==> config.mk <==
export PLATFORM = asap7
export DESIGN_NAME = pipeline_step_ctrl_flat
export DESIGN_NICKNAME = d
export VERILOG_FILES = /design/src/rtl/pipeline_step_ctrl_if.sv /design/src/rtl/pipeline_step_ctrl.sv /design/src/flat_wrapper.sv
export SDC_FILE = /design/constraint.sdc
export NUM_CORES = 1
export LEC_CHECK = 0
export ABC_AREA = 1
export BUFFER_PORTS_ARGS = -buffer_cell BUFx2_ASAP7_75t_R
export CORE_MARGIN = 1
export CORE_UTILIZATION = 55
export CORNER = TC
export CTS_CLUSTER_SIZE = 12
export DETAILED_ROUTE_END_ITERATION = 6
export PLACE_DENSITY = 0.82
export SLEW_MARGIN = 20
export SYNTH_ARGS = -nofsm -noshare
export SYNTH_HDL_FRONTEND = slang
export SYNTH_SLANG_ARGS = --single-unit
==> constraint.sdc <==
# times in ps, capacitances in fF
create_clock -name i_clock -period 790 [get_ports i_clock]
set_clock_uncertainty 20 [all_clocks]
set_input_delay 0 -clock i_clock [delete_from_list [all_inputs] [get_ports i_clock]]
set_output_delay 0 -clock i_clock [all_outputs]
set_load 1 [all_outputs]
==> src/rtl/pipeline_step_ctrl_if.sv <==
// Command/status bundle between the debug unit and the run/step controller.
// The debug unit drives commands (master); the controller answers (slave).
interface pipeline_step_ctrl_if #(
    parameter int CNT_WIDTH  = 32,
    parameter int STEP_WIDTH = 8
);
    logic                  i_run_cmd;
    logic                  i_step_cmd;
    logic [STEP_WIDTH-1:0] i_step_n;
    logic                  i_stop_cmd;
    logic                  i_clear_cmd;
    logic                  i_halt_wb;
    logic                  o_enable;
    logic                  o_halted;
    logic                  o_step_done;
    logic [CNT_WIDTH-1:0]  o_cycle_count;
    logic [2:0]            o_state;

    modport master (
        output i_run_cmd, i_step_cmd, i_step_n, i_stop_cmd, i_clear_cmd, i_halt_wb,
        input  o_enable, o_halted, o_step_done, o_cycle_count, o_state
    );

    modport slave (
        input  i_run_cmd, i_step_cmd, i_step_n, i_stop_cmd, i_clear_cmd, i_halt_wb,
        output o_enable, o_halted, o_step_done, o_cycle_count, o_state
    );
endinterface

==> src/rtl/pipeline_step_ctrl.sv <==
// Run/step controller: generates the global pipeline/PC enable, stops on a
// retired HALT, and counts enabled cycles for the debug unit.
//
// state  | meaning
// IDLE   | pipeline frozen, waiting for run/step; clear zeroes the counter
// RUN    | free-running until stop or HALT in WB
// STEP   | enabled for a fixed number of cycles held in rem_q
// HALTED | HALT retired; frozen until clear
module pipeline_step_ctrl #(
    parameter int CNT_WIDTH  = 32,
    parameter int STEP_WIDTH = 8
) (
    input logic                 i_clock,
    input logic                 i_reset,
    pipeline_step_ctrl_if.slave bus
);

    typedef enum logic [1:0] {
        IDLE   = 2'd0,
        RUN    = 2'd1,
        STEP   = 2'd2,
        HALTED = 2'd3
    } state_t;

    state_t                state_q, state_d;
    logic [STEP_WIDTH-1:0] rem_q, rem_d;
    logic [CNT_WIDTH-1:0]  cnt_q, cnt_d;
    logic                  done_q, done_d;
    logic                  clr_cnt;
    logic                  enable;

    // Enable is decoded from the state register only, so it never glitches
    // on command inputs.
    assign enable = (state_q == RUN) || (state_q == STEP);

    // State, remaining-step counter and done pulse registers.
    always_ff @(posedge i_clock or negedge i_reset) begin
        if (!i_reset) begin
            state_q <= IDLE;
            rem_q   <= '0;
            done_q  <= 1'b0;
        end else begin
            state_q <= state_d;
            rem_q   <= rem_d;
            done_q  <= done_d;
        end
    end

    // Next-state logic. HALT in WB is only trusted in enabled states because
    // a frozen WB stage holds stale data.
    always_comb begin
        state_d = state_q;
        rem_d   = rem_q;
        done_d  = 1'b0;
        clr_cnt = 1'b0;
        unique case (state_q)
            IDLE: begin
                if (bus.i_run_cmd) begin
                    state_d = RUN;
                end else if (bus.i_step_cmd) begin
                    state_d = STEP;
                    rem_d   = (bus.i_step_n == '0) ? STEP_WIDTH'(1) : bus.i_step_n;
                end
                if (bus.i_clear_cmd) begin
                    clr_cnt = 1'b1;
                end
            end
            RUN: begin
                if (bus.i_halt_wb) begin
                    state_d = HALTED;
                end else if (bus.i_stop_cmd) begin
                    state_d = IDLE;
                end
            end
            STEP: begin
                rem_d = rem_q - STEP_WIDTH'(1);
                if (bus.i_halt_wb) begin
                    state_d = HALTED;
                    rem_d   = '0;
                    done_d  = 1'b1;
                end else if (rem_q == STEP_WIDTH'(1)) begin
                    state_d = IDLE;
                    done_d  = 1'b1;
                end
            end
            HALTED: begin
                if (bus.i_clear_cmd) begin
                    state_d = IDLE;
                    clr_cnt = 1'b1;
                end
            end
            default: begin
                state_d = IDLE;
            end
        endcase
    end

    // Saturating enabled-cycle counter. Clear is only accepted while the
    // enable is low, so the two never collide.
    always_comb begin
        cnt_d = cnt_q;
        if (clr_cnt) begin
            cnt_d = '0;
        end else if (enable && !(&cnt_q)) begin
            cnt_d = cnt_q + CNT_WIDTH'(1);
        end
    end

    // Counter register.
    always_ff @(posedge i_clock or negedge i_reset) begin
        if (!i_reset) begin
            cnt_q <= '0;
        end else begin
            cnt_q <= cnt_d;
        end
    end

    assign bus.o_enable      = enable;
    assign bus.o_halted      = (state_q == HALTED);
    assign bus.o_step_done   = done_q;
    assign bus.o_cycle_count = cnt_q;
    assign bus.o_state       = {1'b0, state_q};

endmodule

==> src/flat_wrapper.sv <==
// flat-port wrapper written by rule: the top's interface ports become plain ports
module pipeline_step_ctrl_flat 
#(
    parameter int CNT_WIDTH  = 32,
    parameter int STEP_WIDTH = 8
)
  (i_clock, i_reset, bus_i_run_cmd, bus_i_step_cmd, bus_i_step_n, bus_i_stop_cmd, bus_i_clear_cmd, bus_i_halt_wb, bus_o_enable, bus_o_halted, bus_o_step_done, bus_o_cycle_count, bus_o_state);
  pipeline_step_ctrl_if #(.CNT_WIDTH(CNT_WIDTH), .STEP_WIDTH(STEP_WIDTH)) bus_i ();
  input logic i_clock;
  input logic i_reset;
  input wire logic [$bits(bus_i.i_run_cmd)-1:0] bus_i_run_cmd;
  input wire logic [$bits(bus_i.i_step_cmd)-1:0] bus_i_step_cmd;
  input wire logic [$bits(bus_i.i_step_n)-1:0] bus_i_step_n;
  input wire logic [$bits(bus_i.i_stop_cmd)-1:0] bus_i_stop_cmd;
  input wire logic [$bits(bus_i.i_clear_cmd)-1:0] bus_i_clear_cmd;
  input wire logic [$bits(bus_i.i_halt_wb)-1:0] bus_i_halt_wb;
  output wire logic [$bits(bus_i.o_enable)-1:0] bus_o_enable;
  output wire logic [$bits(bus_i.o_halted)-1:0] bus_o_halted;
  output wire logic [$bits(bus_i.o_step_done)-1:0] bus_o_step_done;
  output wire logic [$bits(bus_i.o_cycle_count)-1:0] bus_o_cycle_count;
  output wire logic [$bits(bus_i.o_state)-1:0] bus_o_state;
  assign bus_i.i_run_cmd = bus_i_run_cmd;
  assign bus_i.i_step_cmd = bus_i_step_cmd;
  assign bus_i.i_step_n = bus_i_step_n;
  assign bus_i.i_stop_cmd = bus_i_stop_cmd;
  assign bus_i.i_clear_cmd = bus_i_clear_cmd;
  assign bus_i.i_halt_wb = bus_i_halt_wb;
  assign bus_o_enable = bus_i.o_enable;
  assign bus_o_halted = bus_i.o_halted;
  assign bus_o_step_done = bus_i.o_step_done;
  assign bus_o_cycle_count = bus_i.o_cycle_count;
  assign bus_o_state = bus_i.o_state;
  pipeline_step_ctrl #(.CNT_WIDTH(CNT_WIDTH), .STEP_WIDTH(STEP_WIDTH)) u_core (.i_clock(i_clock), .i_reset(i_reset), .bus(bus_i));
endmodule
==> results of run 1 <==
[power groups by stage]
stage	clock network [uW]	logic (uW)	registers [uW]
after floorplan	0	143	73.0
after global placement	0	154	76.0
after detailed placement	0	156	76.5
after CTS	35.6	171	74.8
after global routing	37.5	180	76.1
final	35.3	173	75.4
[area by class of cell]
class / count / area [um2] / area share, %
Inverter: 54 / 2.46 / 3.94
Timing Repair Buffer: 100 / 7.32 / 11.7
Sequential cell: 43 / 16.3 / 26.0
Clock buffer: 8 / 0.714 / 1.14
Tap cell: 70 / 2.04 / 3.26
Multi-Input combinational cell: 309 / 31.8 / 50.9
Tie cell: 44 / 1.92 / 3.07
[worst max path at each step]
stage,start,end,slack [ps],depth (start not counted)
6_report,u_core.state_q[0]$_DFFE_PN0P_,u_core.bus.o_cycle_count[22]$_DFFE_PN0P_,335,8
3_3_place_gp,u_core.state_q[1]$_DFFE_PN0P_,u_core.bus.o_cycle_count[21]$_DFFE_PN0P_,358,8
3_5_place_dp,u_core.state_q[1]$_DFFE_PN0P_,u_core.bus.o_cycle_count[22]$_DFFE_PN0P_,350,8
4_1_cts,u_core.state_q[0]$_DFFE_PN0P_,u_core.bus.o_cycle_count[22]$_DFFE_PN0P_,344,8
2_1_floorplan,u_core.bus.o_cycle_count[0]$_DFFE_PN0P_,u_core.bus.o_cycle_count[10]$_DFFE_PN0P_,463,9
5_1_grt,u_core.state_q[0]$_DFFE_PN0P_,u_core.bus.o_cycle_count[22]$_DFFE_PN0P_,325,8
[logic make-up (layout without fill, tap and decap cells)]
| group | after synthesis | count (layout) | synth area share (%) |
|---|---|---|---|
| simple gates | 220 | 220 | 41.5 |
| compound gates | 78 | 78 | 16.7 |
| buf+inv | 65 | 162 | 6.71 |
| flops | 43 | 43 | 31.5 |
| xor+xnor | 11 | 11 | 3.41 |
| other cells | 2 | 44 | 0.169 |
[tightest hold or removal path: stages]
cell,delay [ps]
BUFx2,13
BUFx2,16
BUFx2,15
BUFx2,73
[metal layers]
layer / vias to the layer above / wire [um] / track usage (%)
M5: 0 / 30 / 1.98
M7: - / 0 / 0
M4: 41 / 111 / 2.67
M2: 2183 / 388 / 22.6
M3: 282 / 576 / 21.8
M6: 0 / 0 / 0
M1: 1557 / - / -
[synthesized netlist by cell type]
library cell and number:
NAND2x2 2, BUFx3 4, AND2x2 17, BUFx2 5
INVx2 3, OR2x2 6, NAND3x1 18, DFFASRHQNx1 43
AOI21x1 21, TIEHIx1 1, NAND2x1 74, XOR2x2 9
TIELOx1 1, NOR3x1 6, AO22x1 2, AO21x1 14
NOR2x2 4, INVx1 49, AND4x1 5, OR3x1 7
BUFx6f 2, AND3x1 6, INVx3 2, NOR2x1 73
OA21x2 8, OA22x2 1, XNOR2x2 2, OR4x1 2
OAI21x1 30, AO32x1 2
[timing repair]
action / CTS / global route
setup buffers: 0 / 0
hold buffers: 47 / 0
endpoints found under the hold margin: 64 / 0
[registers in the layout, indices dropped and copies added (netlist names)]
name and count:
u_core.state_q 2, u_core.bus.o_step_done 1, u_core.bus.o_cycle_count 32, u_core.rem_q 8
[stage by stage]
stage / cells / power (uW)
final: 628 / 284
after global placement: 573 / 230
after detailed placement: 573 / 233
after global routing: 628 / 293
after CTS: 628 / 281
after floorplan: 461 / 216
==> results.md, run 1 <==
- The average cell area after synthesis is roughly 0.12 um2.
- After global routing the overflow that remains totals 0.
- For this run, the number of Yosys warnings is 1.
- Cells with a size suffix above 1 make up ~29% of the layout.
- By startpoint and endpoint, the worst setup path is classified as register to register.
- After detailed routing, the number of remaining DRC violations is 0.
- The weighted congestion at the end of routability-driven global placement is slightly below 0.6.
- The clock root buffer is BUFx2.
- The detailed placement HPWL is 804 um.
- The sequential element share of the synthesized area is around a third.
- The total count of hold-check failures in the final report is 10.
- Clock-pin slew was measured on the worst setup and hold paths at between 40 and 50 ps.
- On the worst path, the slowest cell contributes a delay of between 90 and 100 ps.
- After filler insertion, the fill cell instance count of the layout stands at 511.
- The final antenna diode count is 0.
- Across all setup checks in the final design, the least slack found is about 330 ps.
- The cell type of the slowest stage on the worst timing path is DFFASRHQNx1.
- By area the synthesized netlist is led by DFFASRHQNx1 (32%), NAND2x1 (13%), NOR2x1 (12%).
- The die is approximately 12 um wide.
- Of the total power, the clock network draws 12.4%.
- In this run switching power makes up between 50% and 60% of total power.
- The floorplan step defined a die boundary enclosing between 100 and 150 um2.
- Across the VDD grid, the largest voltage drop is 2240 uV.
- The minimum period implied by the final worst setup slack is approximately 460 ps.
- The number of distinct library cells after synthesis is 30.
- The synthesized design devotes to its leading area cell type about a third of total area.
- Global routing used between 10% and 20% of the available tracks.
- The area growth from synthesis to layout is 21.1%.
- The number of failing setup endpoints in the final timing report is 0.
- The upper clock frequency limit is about 2200 MHz.
- Cells fill about two thirds of the core in the end.
- The remaining antenna violation count is 0.
- In this run, the number of DRC markers left after iteration 0 of detailed routing was between 70 and 80.
- The count of boundary I/O pins is 53.
- In this run the worst path has a maximum fanout of 27.
- The number of max-cap violations is 0.
- The first-pass GRT wire length is approximately 1.8 mm.
- Internal power comes to ~130 uW.
- The setup check on the worst reg-to-reg path leaves a slack of between 300 and 400 ps.
- Summed over all failing endpoints, the final setup total negative slack is 0 ps.
- The core region area is around 91 um2.
- Data on the critical path arrives at its endpoint at 470 ps.
- In this run the critical register-to-register path is launched from u_core.state_q[0]$_DFFE_PN0P_.
- The cell count after synthesis is between 400 and 500.
- The largest total area in the synthesized netlist belongs to DFFASRHQNx1.
- Setup repair after global routing left no endpoint under its margin.
- Final hold analysis gives a worst-case slack of -6.93 ps.
- The most common library cell in the layout ignoring fill and taps is BUFx2.
- The synthesized cell area is 51.7 um2.
- The final layout contains between 500 and 600 nets.
- The via count is about 4100.
- The top cell types in the final layout, fill and taps aside, are BUFx2 (105), NAND2x1 (74), NOR2x1 (73), INVx1 (49).
- CTS built an H-tree with a depth of 2.
- The depth of the worst register-to-register path is 8.
- The CTS tree is done.
- The proportion of power drawn by combinational gates is between 60% and 70%.
- The count of final max-slew check failures was 0.
- The signal on the critical path passes through INVx3 -> NOR2x2 -> NOR2x2 -> NAND2x2 -> BUFx3 -> NAND2x2 -> INVx2 -> OAI21x1.
- At the worst endpoint, the required time is 805 ps.
- The total wire length after detailed routing is between 1 and 1.5 mm.
- The number of buffers and inverters on the critical path is 3.
- The run finished, with violations left.
- The number of detailed-routing iterations run before antenna repair is 4.
- The power spent charging and discharging nets is 149 uW.
- The kind of end point of the critical path is a register.
- The number of global-route vias before repair is around 3800.
- The placed standard-cell area is 58.5 um2.
- The clock sink total is 43.
- In this run the static leakage power is 0.0450 uW.
- The source-to-sink clock delay at the later pin of the worst-skew pair is about 56 ps.
- Entering global routing, the biggest net connects 44 pins.
- Before CTS, the worst setup slack after placement is 350 ps.
- In this run, CTS created clock tree buffers numbering 5.
- The final instance area is roughly 63 um2.
- The fraction of the cycle the final worst path needs is between 50 and 60%.
- The total of flip-flops plus latches after synthesis is between 40 and 50.
- The share of total power in sequential cells is a little over a quarter.
- The routed wirelength normalized by instance count is ~1.8 um.
- The startpoint class of the critical path is a register.
- The placement row count is 35.
- The capture point of the worst reg-to-reg path is u_core.bus.o_cycle_count[22]$_DFFE_PN0P_.
- The final reports fail on negative hold slack.
- The relative slew slack is between 30% and 40%.
- The number of port buffers is about 50.
- The power per unit of standard cell area is ~4500 nW/um2.
- The family of cells with the greatest summed delay on the critical path is simple AND/OR/NAND/NOR gates.
- The chip height is 11.7 um.
- The maximum count of clock buffers along a single path is 2.
- The slew at the pin closest to its max-slew limit is roughly 210 ps.
- The detail-routed via count per cell is 6.47.
- The number of gates resized after CTS was 0.
- The min-delay analysis places its worst path in the category input port to async pin.
- The initial utilization of the core area, before any placement, comes to a little under three fifths.
Power figures use the tool's default switching activity.
==> inputs of run 2 (changes only) <==
- ABC_AREA: 1 -> 0
- PLACE_DENSITY: 0.82 -> 0.83
- clock period: 790 -> 430 ps (I/O delays scaled with it)
==> results.md, run 2 <==
- The area fraction of the dominant cell type after synthesis is approximately 40%.
- Entering global routing, the biggest net connects between 40 and 50 pins.
- Along the worst path, the maximum fanout reaches 14.
- The total wire length after detailed routing is ~900 um.
- The total leakage power is between 0.03 and 0.04 uW.
- The kind of end point of the critical path is a register.
- In this run the count of I/O pins placed on the die edge is 53.
- In this run the power density over the cells is between 8000 and 9000 nW/um2.
- Compared with the post-synthesis result, the final layout area differs by 25.2%.
- Leaving out fill and tap cells, the most frequent cell in the layout is BUFx2.
- The worst register-to-register path begins at u_core.bus.o_cycle_count[2]$_DFFE_PN0P_.
- Dividing the detail-routed wire length by the instance count gives ~1.7 um.
- Before CTS, the worst setup slack after placement is roughly 66 ps.
- The number of port buffers is a little over 50.
- The relative contribution of the clock network to total power is ~15%.
- Summed over all nets, wire length on M4 after detailed routing comes to ~90 um.
- The final antenna diode count is 0.
- The post-layout total power is ~450 uW.
- The total count of hold-check failures in the final report is 10.
- The critical path is of the register to register type.
- Internal power comes to around 240 uW.
- The area of the die is approximately 110 um2.
- Row generation in the floorplan step produced 31 rows.
- The synthesized netlist contains 35 unique library cells.
- Across all setup checks in the final design, the least slack found is around 60 ps.
- The count of filler cells inserted in the layout is between 300 and 400.
- Of the available clock period, the critical path in the final layout requires a little under nine tenths.
- CTS saw 43 sinks.
- Setup repair after global routing left no endpoint under its margin.
- The first global-routing pass estimated between 1 and 1.5 mm of wire.
- After global routing the overflow that remains totals 0.
- Data on the critical path arrives at its endpoint at 393 ps.
- For this run, the number of Yosys warnings is 1.
- The final instance area is 51.2 um2.
- In the synthesized netlist, the cells that appear most often are INVx1 (44), DFFASRHQNx1 (43), AO21x1 (23).
- The detailed router finished its first iteration with between 100 and 150 violations.
- After synthesis the cells add up to slightly above 40 um2.
- After legalization and detailed placement, the total HPWL measured 620 um.
- Static timing analysis puts the maximum clock frequency at 2700 MHz.
- The net count of the finished layout is between 400 and 500.
- The number of max-cap violations is 0.
- The analysis attributes to net switching a power of 201 uW.
- Combinational cells account for 54.7% of the total power.
- The core region area is 71.9 um2.
- In the layout the commonest cells are BUFx2 (100), INVx1 (44), DFFASRHQNx1 (43), TIEHIx1 (43), AO21x1 (23).
- The detail-routed via count per cell is around 6.8.
- The minimum setup slack among reg-to-reg paths is a little under 60 ps.
- The tightest hold path in the finished design has a slack of -5.20 ps.
- The sequential element share of the synthesized area is approximately two fifths.
- The CTS tree is done.
- The all-layer global routing usage is between 9 and 10%.
- In the final layout, the share of cells above drive strength 1 is a little over a third.
- For this block, the via count after detailed routing is 3423.
- The number of buffers created by CTS is 5.
- Per report_power, the sequential group accounts for about 30% of the total.
- CTS placed an instance of BUFx2 at the clock tree root.
- The pre-antenna-repair detailed-routing pass consisted of 4 iterations.
- The placed standard-cell area is 47.3 um2.
- The slew at the pin closest to its max-slew limit is between 200 and 250 ps.
- The initial utilization of the core area, before any placement, comes to between 50% and 60%.
- The largest total area in the synthesized netlist belongs to DFFASRHQNx1.
- The final reports fail on negative hold slack.
- The flow ran to the end, but the final reports show violations.
- After synthesis, the cell types taking the most area are DFFASRHQNx1 (40%), AO21x1 (4.9%), INVx1 (4.7%).
- The library cell with the highest instance count after synthesis is INVx1.
- The path class of the lowest-slack min-delay path is input port to async pin.
- The weighted congestion at the end of routability-driven global placement is between 0.5 and 0.6.
- Setup total negative slack on the finished layout was measured at 0 ps.
- The flip-flop cell with the highest count after synthesis is DFFASRHQNx1.
- The longest clock path from root to sink contains 2 buffers.
- The post-detailed-route DRC marker count is 0.
- In this run the critical register-to-register path is captured at u_core.bus.o_cycle_count[8]$_DFFE_PN0P_.
- After synthesis, the mean cell area works out to 0.132 um2.
- The relative slew slack is 36.8%.
- Measured in cells, the most critical reg-to-reg path has a length of 6.
- Setup violations remaining at the end of the flow were counted as 0.
- IR analysis of the VDD net gives a maximum drop of between 2000 and 3000 uV.
- Clock-pin slew was measured on the worst setup and hold paths at roughly 38 ps.
- The source-to-sink clock delay at the later pin of the worst-skew pair is 56 ps.
- The width of the chip is 10.6 um.
- The proportion of register bits with asynchronous set or reset after synthesis is between 90% and 100%.
- The M2 wire length is between 200 and 300 um.
- The total of flip-flops plus latches after synthesis is 43.
- The length of routed M3 wiring is ~470 um.
- The data required time at the worst endpoint is roughly 450 ps.
- Synthesis produced between 300 and 400 cells.
- The H-tree generated during clock tree synthesis spans 2 levels.
- In this run switching power makes up around 45% of total power.
- STA classifies the critical path startpoint as a register.
- The register with the most flip-flops in the layout has 32 of them.
- The count of final max-slew check failures was 0.
- The detail route stage leaves a number of antenna-violating nets equal to 0.
- The worst path in the final design needs a cycle of ~370 ps, including I/O delays and setup.
- The number of global-route vias before repair is 3329.
- The chip height is about 11 um.
run 2: logic make-up (layout without fill, tap and decap cells):
family                 after synthesis  after routing  share of synthesized area [%]
AND/OR/NAND/NOR                    111            111                           26.4
AO/OA/AOI/OAI                       89             89                           24.7
buffers and inverters               62            150                           7.98
flip-flops                          43             43                           39.8
XOR/XNOR                             2              2                          0.784
other                                2             44                          0.214
run 2: layout make-up:
cell class	count	area [um2]	area share (%)
tie cells	44	1.92	3.76
multi-input cells	202	21.3	41.5
clock buffers	7	0.744	1.45
well taps	62	1.81	3.53
flip-flops and latches	43	16.3	31.8
inverters	44	1.92	3.76
repair buffers	99	7.28	14.2
run 2: worst max path at each step:
| stage | startpoint | endpoint |
|---|---|---|
| after CTS | u_core.bus.o_cycle_count[2]$_DFFE_PN0P_ | u_core.bus.o_cycle_count[31]$_DFFE_PN0P_ |
| after global routing | u_core.bus.o_cycle_count[2]$_DFFE_PN0P_ | u_core.bus.o_cycle_count[31]$_DFFE_PN0P_ |
| final | u_core.bus.o_cycle_count[2]$_DFFE_PN0P_ | u_core.bus.o_cycle_count[8]$_DFFE_PN0P_ |
| after detailed placement | u_core.bus.o_cycle_count[2]$_DFFE_PN0P_ | u_core.bus.o_cycle_count[31]$_DFFE_PN0P_ |
| after global placement | u_core.bus.o_cycle_count[2]$_DFFE_PN0P_ | u_core.bus.o_cycle_count[31]$_DFFE_PN0P_ |
| after floorplan | u_core.bus.o_cycle_count[2]$_DFFE_PN0P_ | u_core.bus.o_cycle_count[31]$_DFFE_PN0P_ |
run 2: timing repair:
action / in CTS / in global routing
gates resized for setup: 0 / 0
hold buffers: 44 / 0
setup buffers: 0 / 0
endpoints found under the hold margin: 72 / 0
run 2: power by group through the flow:
| stage | clock network, uW | logic [uW] | registers [uW] |
|---|---|---|---|
| floorplan | 0 | 186 | 131 |
| global placement | 0 | 213 | 136 |
| detailed placement | 0 | 215 | 137 |
| CTS | 66.8 | 240 | 134 |
| global route | 70.5 | 255 | 137 |
| finish | 66.6 | 244 | 135 |
run 2: per-stage QoR:
stage / util [%] / std cells / hold slack [ps]
after global routing: 71.3 / 501 / 1.20
after CTS: 71.3 / 501 / 2.22
final: 71.3 / 501 / -5.20
after floorplan: - / 351 / -41.2
after global placement: 65.8 / 450 / 6.30
after detailed placement: 65.8 / 450 / 6.89
run 2: per-layer routing:
metal / share of wire, % / track usage, % / vias to the layer above
M1: - / - / 1318
M2: 33 / 20.2 / 1841
M3: 53 / 21.8 / 225
M4: 10 / 3.08 / 39
M5: 3.5 / 2.79 / 0
M6: 0 / 0 / 0
M7: 0 / 0 / -
run 2: critical path, cell delays in order (launching register included):
cell	delay, ps
DFFASRHQNx1	85
OR5x1	73
NOR3x1	23
AND4x1	55
BUFx3	43
OR2x2	28
OA211x2	26
